<file path="config.mk">
export PLATFORM = ihp-sg13g2
export DESIGN_NAME = temporizador_descendente
export DESIGN_NICKNAME = d
export VERILOG_FILES = /design/src/rtl/temporizador_descendente_pkg.sv /design/src/rtl/temporizador_descendente.sv
export SDC_FILE = /design/constraint.sdc
export NUM_CORES = 1
export LEC_CHECK = 0
export ABC_AREA = 1
export BUFFER_PORTS_ARGS = -buffer_cell sg13g2_buf_1
export CAP_MARGIN = 40
export CORE_AREA = 18 18 81 84
export DETAILED_ROUTE_END_ITERATION = 8
export DIE_AREA = 0 0 99 102
export PLACE_DENSITY = 0.36
export RECOVER_POWER = 50
export SETUP_SLACK_MARGIN = 0.02
export SLEW_MARGIN = 20
export SYNTH_ARGS = -nofsm -noshare
export SYNTH_HDL_FRONTEND = slang
export SYNTH_SLANG_ARGS = --single-unit
</file>
<file path="constraint.sdc">
create_clock -name clock -period 1.21 [get_ports clock]
set_input_delay 0.1815 -clock clock [delete_from_list [all_inputs] [get_ports clock]]
set_output_delay 0.1815 -clock clock [all_outputs]
set_load 0.03 [all_outputs]
</file>
<file path="src/rtl/temporizador_descendente_pkg.sv">
// Shared definitions for the loadable down-counter/timer: bit-width helper
// and FSM state encoding.
package temporizador_descendente_pkg;

  // Number of bits needed to represent 'value' (same helper as the up-counter).
  function automatic int unsigned clogb2(input int unsigned value);
    int unsigned v;
    int unsigned bits;
    v    = value;
    bits = 0;
    while (v > 0) begin
      bits++;
      v = v >> 1;
    end
    return bits;
  endfunction

  typedef enum logic {
    REPOSO = 1'b0,
    CUENTA = 1'b1
  } estado_t;

endpackage

</file>
<file path="src/rtl/temporizador_descendente.sv">
// Loadable down-counter/timer. A start command loads a (saturated) value,
// the count decrements once per enable tick and a one-cycle fin_cuenta pulse
// marks terminal count. Load value N yields terminal after N+1 enable ticks.
// Optional feature: define AUTORRECARGA_EN to reload on terminal and keep
// counting (periodic tick); otherwise the timer is one-shot.
module temporizador_descendente
  import temporizador_descendente_pkg::*;
#(
  parameter  int unsigned MODULO = 16,
  localparam int unsigned W      = clogb2(MODULO - 1)
) (
  input  logic         clock,
  input  logic         reset,
  input  logic         arranque,
  input  logic [W-1:0] valor_carga,
  input  logic         enable,
  input  logic         parar,
  output logic [W-1:0] cuenta,
  output logic         ocupado,
  output logic         fin_cuenta
);

  localparam logic [W-1:0] MAX_CUENTA = W'(MODULO - 1);

  estado_t      estado, estado_next;
  logic [W-1:0] cuenta_next;
  logic         fin_next;
  logic [W-1:0] carga_sat;

`ifdef AUTORRECARGA_EN
  logic [W-1:0] recarga, recarga_next;
`endif

  // Load value clipped to the largest supported count.
  always_comb begin
    carga_sat = (valor_carga > MAX_CUENTA) ? MAX_CUENTA : valor_carga;
  end

  // State, count and terminal pulse registers with synchronous active-low reset.
  always_ff @(posedge clock) begin
    if (!reset) begin
      estado     <= REPOSO;
      cuenta     <= '0;
      fin_cuenta <= 1'b0;
`ifdef AUTORRECARGA_EN
      recarga    <= '0;
`endif
    end else begin
      estado     <= estado_next;
      cuenta     <= cuenta_next;
      fin_cuenta <= fin_next;
`ifdef AUTORRECARGA_EN
      recarga    <= recarga_next;
`endif
    end
  end

  // Next-state logic: start, abort (highest priority in CUENTA), decrement, terminal.
  always_comb begin
    estado_next = estado;
    cuenta_next = cuenta;
    fin_next    = 1'b0;
`ifdef AUTORRECARGA_EN
    recarga_next = recarga;
`endif
    case (estado)
      REPOSO: begin
        if (arranque) begin
          cuenta_next = carga_sat;
`ifdef AUTORRECARGA_EN
          recarga_next = carga_sat;
`endif
          estado_next = CUENTA;
        end
      end
      CUENTA: begin
        if (parar) begin
          estado_next = REPOSO;
        end else if (enable) begin
          if (cuenta != '0) begin
            cuenta_next = cuenta - W'(1);
          end else begin
            fin_next = 1'b1;
`ifdef AUTORRECARGA_EN
            cuenta_next = recarga;
`else
            estado_next = REPOSO;
`endif
          end
        end
      end
      default: estado_next = REPOSO;
    endcase
  end

  // ocupado is a direct decode of the state register, so it is registered too.
  always_comb begin
    ocupado = (estado == CUENTA);
  end

endmodule

</file>
# Word-level counts from Yosys, hierarchy flattened
# Index checks and enable logic that the tools add are counted.
word_totals:
  reg_bits: 6
  output_inout_bits: 6
  wordCells: 25
classes:
  n_addsub: 1
  n_eq_ne: 4
  n_mux: 11
  bitwise_logic: 3
  n_reduce_logical: 3
op_table:
  columns: ["operator", "n"]
  rows:
  - ["two-way mux 4 bit", 4]
  - ["one-hot mux 4 bit (2 select lines)", 1]
  - ["inequality test 2 bit, second input constant", 3]
  - ["two-way mux 1 bit", 5]
  - ["AND reduction 4 bit", 1]
  - ["nonzero test 4 bit", 1]
  - ["OR reduction 4 bit", 1]
  - ["subtractor 4 x 1 -> 4 bit, second input constant", 1]
  - ["inverter 1 bit", 3]
  - ["inequality test 2 x 1 -> 1 bit, second input constant", 1]
  - ["one-hot mux 1 bit (2 select lines)", 1]

# Longest topological paths before layout
# Gate-level depths: netlist of the first run.
logic_depth:
  depth_word: 5
  mapped_depth: 7
  mapped_depth_nobuf: 7

# Least setup slack after synthesis of the first run
# No wires, ideal clock.
synth_timing:
  kind: "register -> register"
  from: "reg estado (netlist: ocupado)"
  to: "reg cuenta[2]"
  arrival_ns: 0.823
  required_ns: 1.092
  path_slack_ns: 0.269
  stages_incl_launch_ff: 7
  cell_sequence: "dfrbpq_1 > inv_2 > nor3_1 > nand2_2 > nand2_2 > nor2b_1 > nor2_1"
synth_via:
  elab_chain_len: 3
  word_cells_on_any_way: 7
  cone_classes: "eq/ne (4); mux (1); bitwise (1); reduce/logical (1)"
synth_rtl:
  columns: ["item", "line", "text"]
  rows:
  - ["from (decl)", "temporizador_descendente.sv:25", "estado_t estado, estado_next;"]
  - ["from (signal assigned)", "temporizador_descendente.sv:49", "estado <= estado_next;"]
  - ["inverter 1 bit", null, null]
  - ["inequality test 2 bit (no line)", null, null]
  - ["AND reduction 4 bit (no line)", null, null]
  - ["to (signal assigned)", "temporizador_descendente.sv:50", "cuenta <= cuenta_next;"]
  - ["to (decl)", "temporizador_descendente.sv:18", "output logic [W-1:0] cuenta,"]
# Several ways; a longest one is shown, not always the timed one.
# A chain may end at the register's enable or synchronous reset.

# Final worst setup path of the first run
layout_timing:
  from: "reg cuenta[0]"
  to: "reg cuenta[2]"
layout_via:
  elab_chain_len: 5
  word_cells_on_any_way: 8
  cone_classes: "add/sub (1); eq/ne (1); mux (4); reduce/logical (2)"
layout_rtl:
  columns: ["item", "line", "text"]
  rows:
  - ["subtractor 4 x 1 -> 4 bit", "temporizador_descendente.sv:81", "cuenta_next = cuenta - W'(1);"]
  - ["two-way mux 4 bit", "temporizador_descendente.sv:80", "if (cuenta != '0) begin"]
  - ["two-way mux 4 bit", "temporizador_descendente.sv:79", "end else if (enable) begin"]
  - ["two-way mux 4 bit", "temporizador_descendente.sv:77", "if (parar) begin"]
  - ["one-hot mux 4 bit (2 select lines)", "temporizador_descendente.sv:66", "case (estado)"]
# Several ways; a longest one is shown, not always the timed one. The select of a mux whose other input is x is not followed.

==> results of run 1 <==
-- per-stage QoR --
step | total power, W | hold WS (ns) | worst slack [ns] | std cells
CTS | 0.000493 | 0.253 | 0.228 | 77
detailed placement | 0.000393 | 0.355 | 0.248 | 74
global placement | 0.000394 | 0.349 | 0.244 | 74
global route | 0.000517 | 0.253 | 0.143 | 77
finish | 0.000485 | 0.254 | 0.252 | 77
floorplan | 0.000365 | 0.261 | 0.269 | 59
-- how the worst max path moves through the flow --
stage / to / slack (ns) / cells after the start
after floorplan: cuenta[2] / 0.27 / 6
after global placement: cuenta[2] / 0.24 / 6
after detailed placement: cuenta[2] / 0.25 / 6
after CTS: cuenta[2] / 0.23 / 6
after global routing: cuenta[1] / 0.14 / 7
final: cuenta[2] / 0.25 / 6
-- worst max-delay path, cell delays in order (launching register included) --
cell and delay (ns):
dfrbpq_1 0.23, nor2_2 0.10, nand3_1 0.18, nand2_2 0.08, nand2_2 0.10, nor2b_1 0.09
nor2_1 0.06
-- logic make-up after synthesis --
| family | Yosys count |
|---|---|
| simple gates | 36 |
| flops | 6 |
| buf+inv | 5 |
| compound gates | 4 |
| xor+xnor | 2 |
| other cells | 1 |
-- where the power goes --
part           internal (W)  total (W)  switching [W]
Clock             0.0000488  0.0000975      0.0000485
Sequential         0.000286   0.000295     0.00000822
Combinational     0.0000341  0.0000928      0.0000587
-- placed cells by master, fill, tap and decap left out --
cell type / instances
nand2_1: 17
buf_1: 15
nor2_1: 9
dfrbpq_1: 6
tiehi: 6
inv_1: 4
nand3_1: 3
nor2b_1: 3
a21oi_1: 3
buf_2: 3
nand2_2: 2
xnor2_1: 2
nor2_2: 1
inv_2: 1
nor3_1: 1
o21ai_1: 1
-- cell usage after synthesis --
cell / count
a21oi_1: 3
dfrbpq_1: 6
inv_1: 4
inv_2: 1
nand2_1: 17
nand2_2: 2
nand3_1: 3
nor2_1: 9
nor2_2: 1
nor2b_1: 3
nor3_1: 1
o21ai_1: 1
tiehi: 1
xnor2_1: 2
-- routing by layer --
metal | part of all wire [%] | wire length, um
Metal2 | 56 | 772
Metal3 | 44 | 601
Metal4 | 0 | 0
Metal5 | 0 | 0
-- area by class of cell --
cell class                 instances  area [um2]  area share [%]
inverter                           5        29.0            3.40
multi-input combinational         42         350            41.1
timing repair buffer              15         109            12.8
sequential                         6         294            34.5
clock buffer                       3        27.2            3.19
tie                                6        43.5            5.11
-- sequential cells by signal, summed over array words and instances (netlist names) --
name,flops
cuenta,4
ocupado,1
fin_cuenta,1
==> results.cfg, run 1 <==
[run_status]
status = finished, final reports clean

[yosys]
cell_count_after_synthesis = 54
synth.yosys.seq_area_share_pct = 43.2
yosysWarnings = 1
muxShareOfSynthArea_pct = 0
synth_top_area_cells = dfrbpq_1 43%, nand2_1 18%, nor2_1 9.6%
combined_area_of_all_synthesized_cells_um2 = 680
yosys.area.top_type = dfrbpq_1
post_synth_xor_area_fraction_pct = 4.27
synth_compound_area_share_pct = 5.33
yosys.area_share.simple_pct = 41.9
average_cell_area_after_synthesis_um2 = 12.6
yosysTopAreaCellShare_pct = 43.2
ys_ff_latch = 6
synth.lib_cells_used.distinct = 14
dominant_combinational_cell_family_by_area_after_synthesis = simple AND/OR/NAND/NOR gates

[clock_network]
worstSkewPairLatency_ns = 0.15
cts.sinks = 6
cts.clk_slew.worst_paths_ns = 0.04
postCtsResizedCells = 0
cts.htree.levels = 1
cts_setup_buffers = 0
cts_root_buffer = buf_2
cts_hold_repair.buffers = 0
ctsLongestPathBuffers = 2
cts_made_buffers = 3
tritoncts = done

[detailed_routing]
wl_mm = 1.37
detailedRoute.firstIterationViolations = 16
route.detailed.drc = 0
vias = 353
route.detailed.vias_per_inst = 4.58
wl_per_cell_um = 17.8
drt-pass1-iter-count = 2
route.antenna.remaining_nets = 0

[grt]
number_of_antenna_violations_at_the_first_check_in_global_routing = 0
grt_max_degree = 8
grtUsagemetal3_pct = 3.57
grt_use_metal4_pct = 0
grt_resource_usage_total_pct = 2.28
globalRoute.totalOverflow = 0
grt_pass1_wl_mm = 2.30
grt_pass1_vias = 394
grt_util_metal2_pct = 5.78
global_route.peak_usage_layer = Metal2

[floorplanning]
floorplan.io_pins = 15
initial_core_util_pct = 17.0
die-height_um = 102
inserted_tap_cell_count = 0
placement_rows = 17
core_um2 = 4010
die_width_um = 99
die_area_um2 = 10100

[place]
portBuffers = 14
dp_hpwl_mm = 1.15
place_congestion = 0.473
postPlaceCellArea_um2 = 826

[cells_and_area]
synthesis_to_finish_area_growth_pct = 25.3
layout.filler_cells = 305
antenna_cells = 0
postLayoutCellArea_um2 = 853
num-nets-final = 88
postLayoutCoreUtil_pct = 21.3
post_route_cells_drive_above_1_share_pct = 9.09

[sta]
slew_headroom_pct = 92.9
timing_max_transition_violations_final = 0
pins_over_their_fanout_limit = 0
maxClockFrequency_ghz = 1.04
period_minus_slack_ns = 0.958
layout_worst_path_cycle_share_pct = 79.2
finalSetupViolations = 0
slew_of_the_pin_with_the_lowest_slew_margin_ns = 0.178
finClkSkew_ns = 0.00316
fin_tns_setup_ns = 0
grt_setup_unrepaired = false
hold_viol = 0

[power]
vdd_ir_drop_max_mv = 1.61
p_per_area_nw_per_um2 = 569
power.leakage_nw = 195

[critical_path]
worst-r2r-cell-count = 6
arrival_ns = 0.99
crit_type = flip-flop to flip-flop
critical_path_required_ns = 1.24
timing.reg2reg.setup_slack_ns = 0.25
reg2reg_from = cuenta[0]
r2r_end = cuenta[2]
critical_path.startpoint = cuenta[0]
timing.critical_path.fanout_max = 6
timing.critical_path.from_type = flip-flop
worstSetupEndpointType = flip-flop

[min_path]
whs_endpoint = fin_cuenta
worstHoldStart = parar
worst_hold_depth = 4
min-delay-path-class = input port to flip-flop

[run]
max_cap_violations = 0
Note: power is estimated with default switching activity, not from simulation.
==> run 2, diff against run 1 <==
PLACE_DENSITY = 0.37   (was 0.36)
clock period = 0.8 ns   (was 1.21 ns; I/O delays follow)
==> run 2 against run 1 <==
  * Clock skew shrank 0.0021 ns
  * Critical path depth grew 1
  * First-iteration DRC count shrank 19%
  * Maximum frequency grew 18%
  * Final cell count grew 13%
  * Highest routed layer is now Metal4
  * The flow now finishes with violations (setup timing)
  * Core utilization grew 3.0 points
  * Sequential share of layout area shrank 3.7 points
  * Clock-buffer cell count grew 1
==> results.cfg, run 2 (synthesis gave the netlist of run 1 again) <==
[cells_and_area]
post_route_cells_drive_above_1_share_pct = 25.3
largest-register = cuenta
synthesis_to_finish_area_growth_pct = 43.2
postLayoutCoreUtil_pct = 24.3
layout.cells.most_common = buf_1
final-instance-count-excl-fill = 87
antenna_cells = 0
largest_register_ff_count = 4
num-nets-final = 97
layout.cells.most_common_list = 22 x buf_1, 14 x nand2_1, 7 x nor2_1

[power]
p_sw_share_pct = 23.9
design_power_total_w = 0.000788
internal-power_w = 0.000599
sequential_share_of_power_pct = 56.5
pwr-share-comb_pct = 23.5
power.net_switching_w = 0.000188
clockPowerShare_pct = 20.1
p_per_area_nw_per_um2 = 808
vdd_ir_drop_max_mv = 4.70
power.leakage_nw = 190

[sta]
finalSetupViolations = 1
worst_hold_slack_ns = 0.187
hold_viol = 0
timing_max_transition_violations_final = 0
period_minus_slack_ns = 0.810
maxClockFrequency_ghz = 1.24
pins_over_their_fanout_limit = 0
grt_setup_unrepaired = true
slew_of_the_pin_with_the_lowest_slew_margin_ns = 0.148
layout_worst_path_cycle_share_pct = 101
fin_tns_setup_ns = -0.00971
final.setup.worst_slack_ns = -0.00971
finClkSkew_ns = 0.00104
slew_headroom_pct = 94.1

[grt]
grt_max_degree = 7
number_of_antenna_violations_at_the_first_check_in_global_routing = 0
globalRoute.totalOverflow = 0
grt_pass1_vias = 417
grt_resource_usage_total_pct = 2.40
grt_pass1_wl_mm = 2.49

[floorplanning]
placement_rows = 17
die-height_um = 102
floorplan.io_pins = 15
initial_core_util_pct = 17.0
core_um2 = 4010
die_width_um = 99
inserted_tap_cell_count = 0
die_area_um2 = 10100

[critical_path]
worstSetupEndpointType = flip-flop
crit_type = flip-flop to flip-flop
timing.critical_path.from_type = flip-flop
arrival_ns = 0.84
critical_path_required_ns = 0.83
timing.critical_path.fanout_max = 6

[detailed_routing]
route.antenna.remaining_nets = 0
route.layer.metal2.wl_um = 820
wl_metal3_um = 605
route.detailed.vias_per_inst = 4.44
wl_mm = 1.48
vias = 386
wl_per_cell_um = 17.1
metal4_length_um = 59
detailedRoute.firstIterationViolations = 13
maxUsedRoutingLayer = Metal4
route.detailed.drc = 0
drt-pass1-iter-count = 4

[run_status]
status = finished with violations
violations = setup timing

[place]
dp_hpwl_mm = 1.25
place.detailed.instances = 82
place_congestion = 0.473
portBuffers = 14

[clock_network]
tritoncts = done
cts.htree.levels = 1
cts_made_buffers = 3
cts.clk_slew.worst_paths_ns = 0.04
ctsLongestPathBuffers = 2
cts_hold_repair.buffers = 0
cts.sinks = 6
worstSkewPairLatency_ns = 0.14
cts_root_buffer = buf_2

[min_path]
min-delay-path-class = input port to flip-flop

[run]
max_cap_violations = 0
[run 2: area by class of cell]
cell class / count / area (um2)
tie: 6 / 43.5
multi-input combinational: 42 / 379
fill: 300 / 3040
inverter: 5 / 32.7
clock buffer: 4 / 34.5
timing repair buffer: 24 / 185
sequential: 6 / 299
[run 2: worst max-delay path, stage by stage (launching register included)]
cell and delay (ns):
dfrbpq_2 0.19, nor2_2 0.06, nand3_1 0.13, nand2_2 0.06, nand2_2 0.09, nand2_1 0.06
nand2_2 0.05, nor2_2 0.05
[run 2: through the flow]
| step | setup WS [ns] | area, um2 |
|---|---|---|
| detailed placement | -0.00901 | 898 |
| floorplan | -0.0556 | 731 |
| finish | -0.00971 | 974 |
| CTS | -0.0176 | 940 |
| global placement | 0.0163 | 898 |
| global route | -0.0733 | 974 |
[run 2: path summary, 6_finish.rpt]
| kind | depth (start not counted) | to | startpoint | slack [ns] |
|---|---|---|---|---|
| hold / removal | 4 | fin_cuenta | parar | 0.19 |
| setup / recovery | 7 | cuenta[0] | cuenta[1] | -0.01 |
| setup reg to reg | 7 | cuenta[0] | cuenta[1] | -0.01 |
| hold reg to reg | 4 | fin_cuenta | ocupado | 0.36 |
[run 2: layer usage]
metal   up-vias  GRT usage [%]
Metal1      230              -
Metal2      143           5.92
Metal5        -              0
Metal3       13           3.86
Metal4        0              0
[run 2: timing repair]
item,4_1_cts,5_1_grt
pin swaps,2,3
gates cloned,0,0
gates resized for setup,0,11
hold endpoints to repair,0,0
setup buffers,1,0
setup endpoints to repair,5,7
[run 2: power by group through the flow]
stage                     clock network [W]  logic [W]  registers [W]
after floorplan                           0  0.0000812       0.000477
after global placement                    0   0.000171       0.000449
after detailed placement                  0   0.000170       0.000449
after CTS                          0.000168   0.000173       0.000444
after global routing               0.000179   0.000210       0.000446
final                              0.000158   0.000185       0.000445
==> run 3, diff against run 2 <==
PLACE_DENSITY = 0.36   (was 0.37)
clock period = 1 ns   (was 0.8 ns; I/O delays follow)
==> run 3 against run 2 <==
  * Via count is 3.9% lower
  * First-iteration DRC count down 38%
  * Final cell count is 9.2% lower
  * Highest routed layer unchanged
  * Global-route usage down 0.14 points
  * Core utilization decreased by 2.5 points
  * The flow now finishes without violations
==> results.cfg, run 3 (synthesis gave the netlist of run 1 again) <==
[grt]
grt_resource_usage_total_pct = 2.26
grt_pass1_wl_mm = 2.27
number_of_antenna_violations_at_the_first_check_in_global_routing = 0
globalRoute.totalOverflow = 0
grt_max_degree = 8
grt_pass1_vias = 386

[detailed_routing]
vias = 371
drt-pass1-iter-count = 3
route.layer.metal2.wl_um = 783
detailedRoute.firstIterationViolations = 8
route.detailed.vias_per_inst = 4.70
route.antenna.remaining_nets = 0
route.detailed.drc = 0
wl_mm = 1.41
wl_metal3_um = 599
metal4_length_um = 32
wl_per_cell_um = 17.9

[place]
dp_hpwl_mm = 1.21
place.detailed.instances = 76
place_congestion = 0.473
postPlaceCellArea_um2 = 840
portBuffers = 14

[power]
p_per_area_nw_per_um2 = 676
vdd_ir_drop_max_mv = 2.84
design_power_total_w = 0.000591
sequential_share_of_power_pct = 59.9
internal-power_w = 0.000450
power.leakage_nw = 195
pwr-share-comb_pct = 20.7
power.net_switching_w = 0.000141
p_sw_share_pct = 23.8
clockPowerShare_pct = 19.4

[cells_and_area]
largest_register_ff_count = 4
post_route_cells_drive_above_1_share_pct = 10.1
final-instance-count-excl-fill = 79
postLayoutCellArea_um2 = 875
layout.cells.most_common_list = 17 x nand2_1, 17 x buf_1, 9 x nor2_1
largest-register = cuenta
antenna_cells = 0
synthesis_to_finish_area_growth_pct = 28.5
num-nets-final = 90

[critical_path]
timing.critical_path.from_type = flip-flop
crit_type = flip-flop to flip-flop
arrival_ns = 0.90
crit_chain = nor2_2 -> nand3_1 -> buf_1 -> nand2_1 -> nand2_1 -> nor2b_1 -> nor2_1
worstSetupEndpointType = flip-flop
cp_common_cell = nand2_1
cpLargestDelayFamily = simple AND/OR/NAND/NOR gates
cpMaxStageDelayCell = dfrbpq_1
worst-path-buf-inv = 1
reg2reg_from = cuenta[1]
max_stage_delay_ns = 0.21
timing.critical_path.fanout_max = 4
r2r_end = cuenta[3]
critical_path_required_ns = 1.03
timing.reg2reg.setup_slack_ns = 0.12
worst-r2r-cell-count = 7

[floorplanning]
die-height_um = 102
initial_core_util_pct = 17.0
core_um2 = 4010
die_width_um = 99
floorplan.io_pins = 15
die_area_um2 = 10100
inserted_tap_cell_count = 0
placement_rows = 17

[sta]
hold_viol = 0
slew_headroom_pct = 94.4
finClkSkew_ns = 0.000591
fin_tns_setup_ns = 0
pins_over_their_fanout_limit = 0
finalSetupViolations = 0
grt_setup_unrepaired = false
timing_max_transition_violations_final = 0
layout_worst_path_cycle_share_pct = 87.5
slew_of_the_pin_with_the_lowest_slew_margin_ns = 0.140
period_minus_slack_ns = 0.875
maxClockFrequency_ghz = 1.14

[clock_network]
tritoncts = done
cts_setup_buffers = 0
cts.sinks = 6
cts_made_buffers = 3
cts.clk_slew.worst_paths_ns = 0.04
ctsLongestPathBuffers = 2
cts.htree.levels = 1
worstSkewPairLatency_ns = 0.14
cts_root_buffer = buf_2

[min_path]
worst_hold_depth = 3
worstHoldStart = reset
min-delay-path-class = input port to flip-flop
whs_endpoint = ocupado

[run_status]
status = finished, final reports clean

[run]
max_cap_violations = 0
## run 3: power by group through the flow
stage	Combinational [W]	Clock (W)	Sequential, W
after detailed placement	0.000123	0	0.000358
after global routing	0.000137	0.000137	0.000355
after CTS	0.000124	0.000122	0.000354
after global placement	0.000125	0	0.000359
final	0.000122	0.000115	0.000354
after floorplan	0.0000637	0	0.000378
## run 3: what timing repair did
item / 4_1_cts / 5_1_grt
resized for setup: 0 / 1
setup endpoints to repair: 0 / 2
hold endpoints to repair: 0 / 0
hold buffers: 0 / 0
## run 3: metal layers
metal   share of wire, %  GRT usage [%]
Metal2                55           6.35
Metal3                42           3.05
Metal4               2.3              0
Metal5                 0              0
## run 3: worst max path at each step
stage / startpoint / endpoint / depth (start not counted)
2_1_floorplan: ocupado / cuenta[2] / 6
3_3_place_gp: cuenta[1] / cuenta[3] / 7
3_5_place_dp: cuenta[1] / cuenta[3] / 7
4_1_cts: cuenta[1] / cuenta[3] / 7
5_1_grt: cuenta[1] / cuenta[3] / 7
6_report: cuenta[1] / cuenta[3] / 7
## run 3: layout make-up
type	instances	area, um2
repair buffers	17	123
tie cells	6	43.5
inverters	5	29.0
multi-input cells	42	357
flip-flops and latches	6	294
clock buffers	3	27.2
fillers	307	3140
## run 3: worst reg2reg max path: cells and delay by family (launching register included)
family        cells  stage delay (ns)
flops             1             0.21
simple gates      6             0.43
buf+inv           1             0.12
## run 3: metrics by stage
| stage | utilization, % | setup WS [ns] | hold slack (ns) |
|---|---|---|---|
| after global placement | 21.0 | 0.0940 | 0.357 |
| after global routing | 21.8 | 0.0397 | 0.225 |
| after detailed placement | 21.0 | 0.135 | 0.352 |
| final | 21.8 | 0.125 | 0.219 |
| after CTS | 21.6 | 0.111 | 0.218 |
| after floorplan | - | 0.0588 | 0.229 |
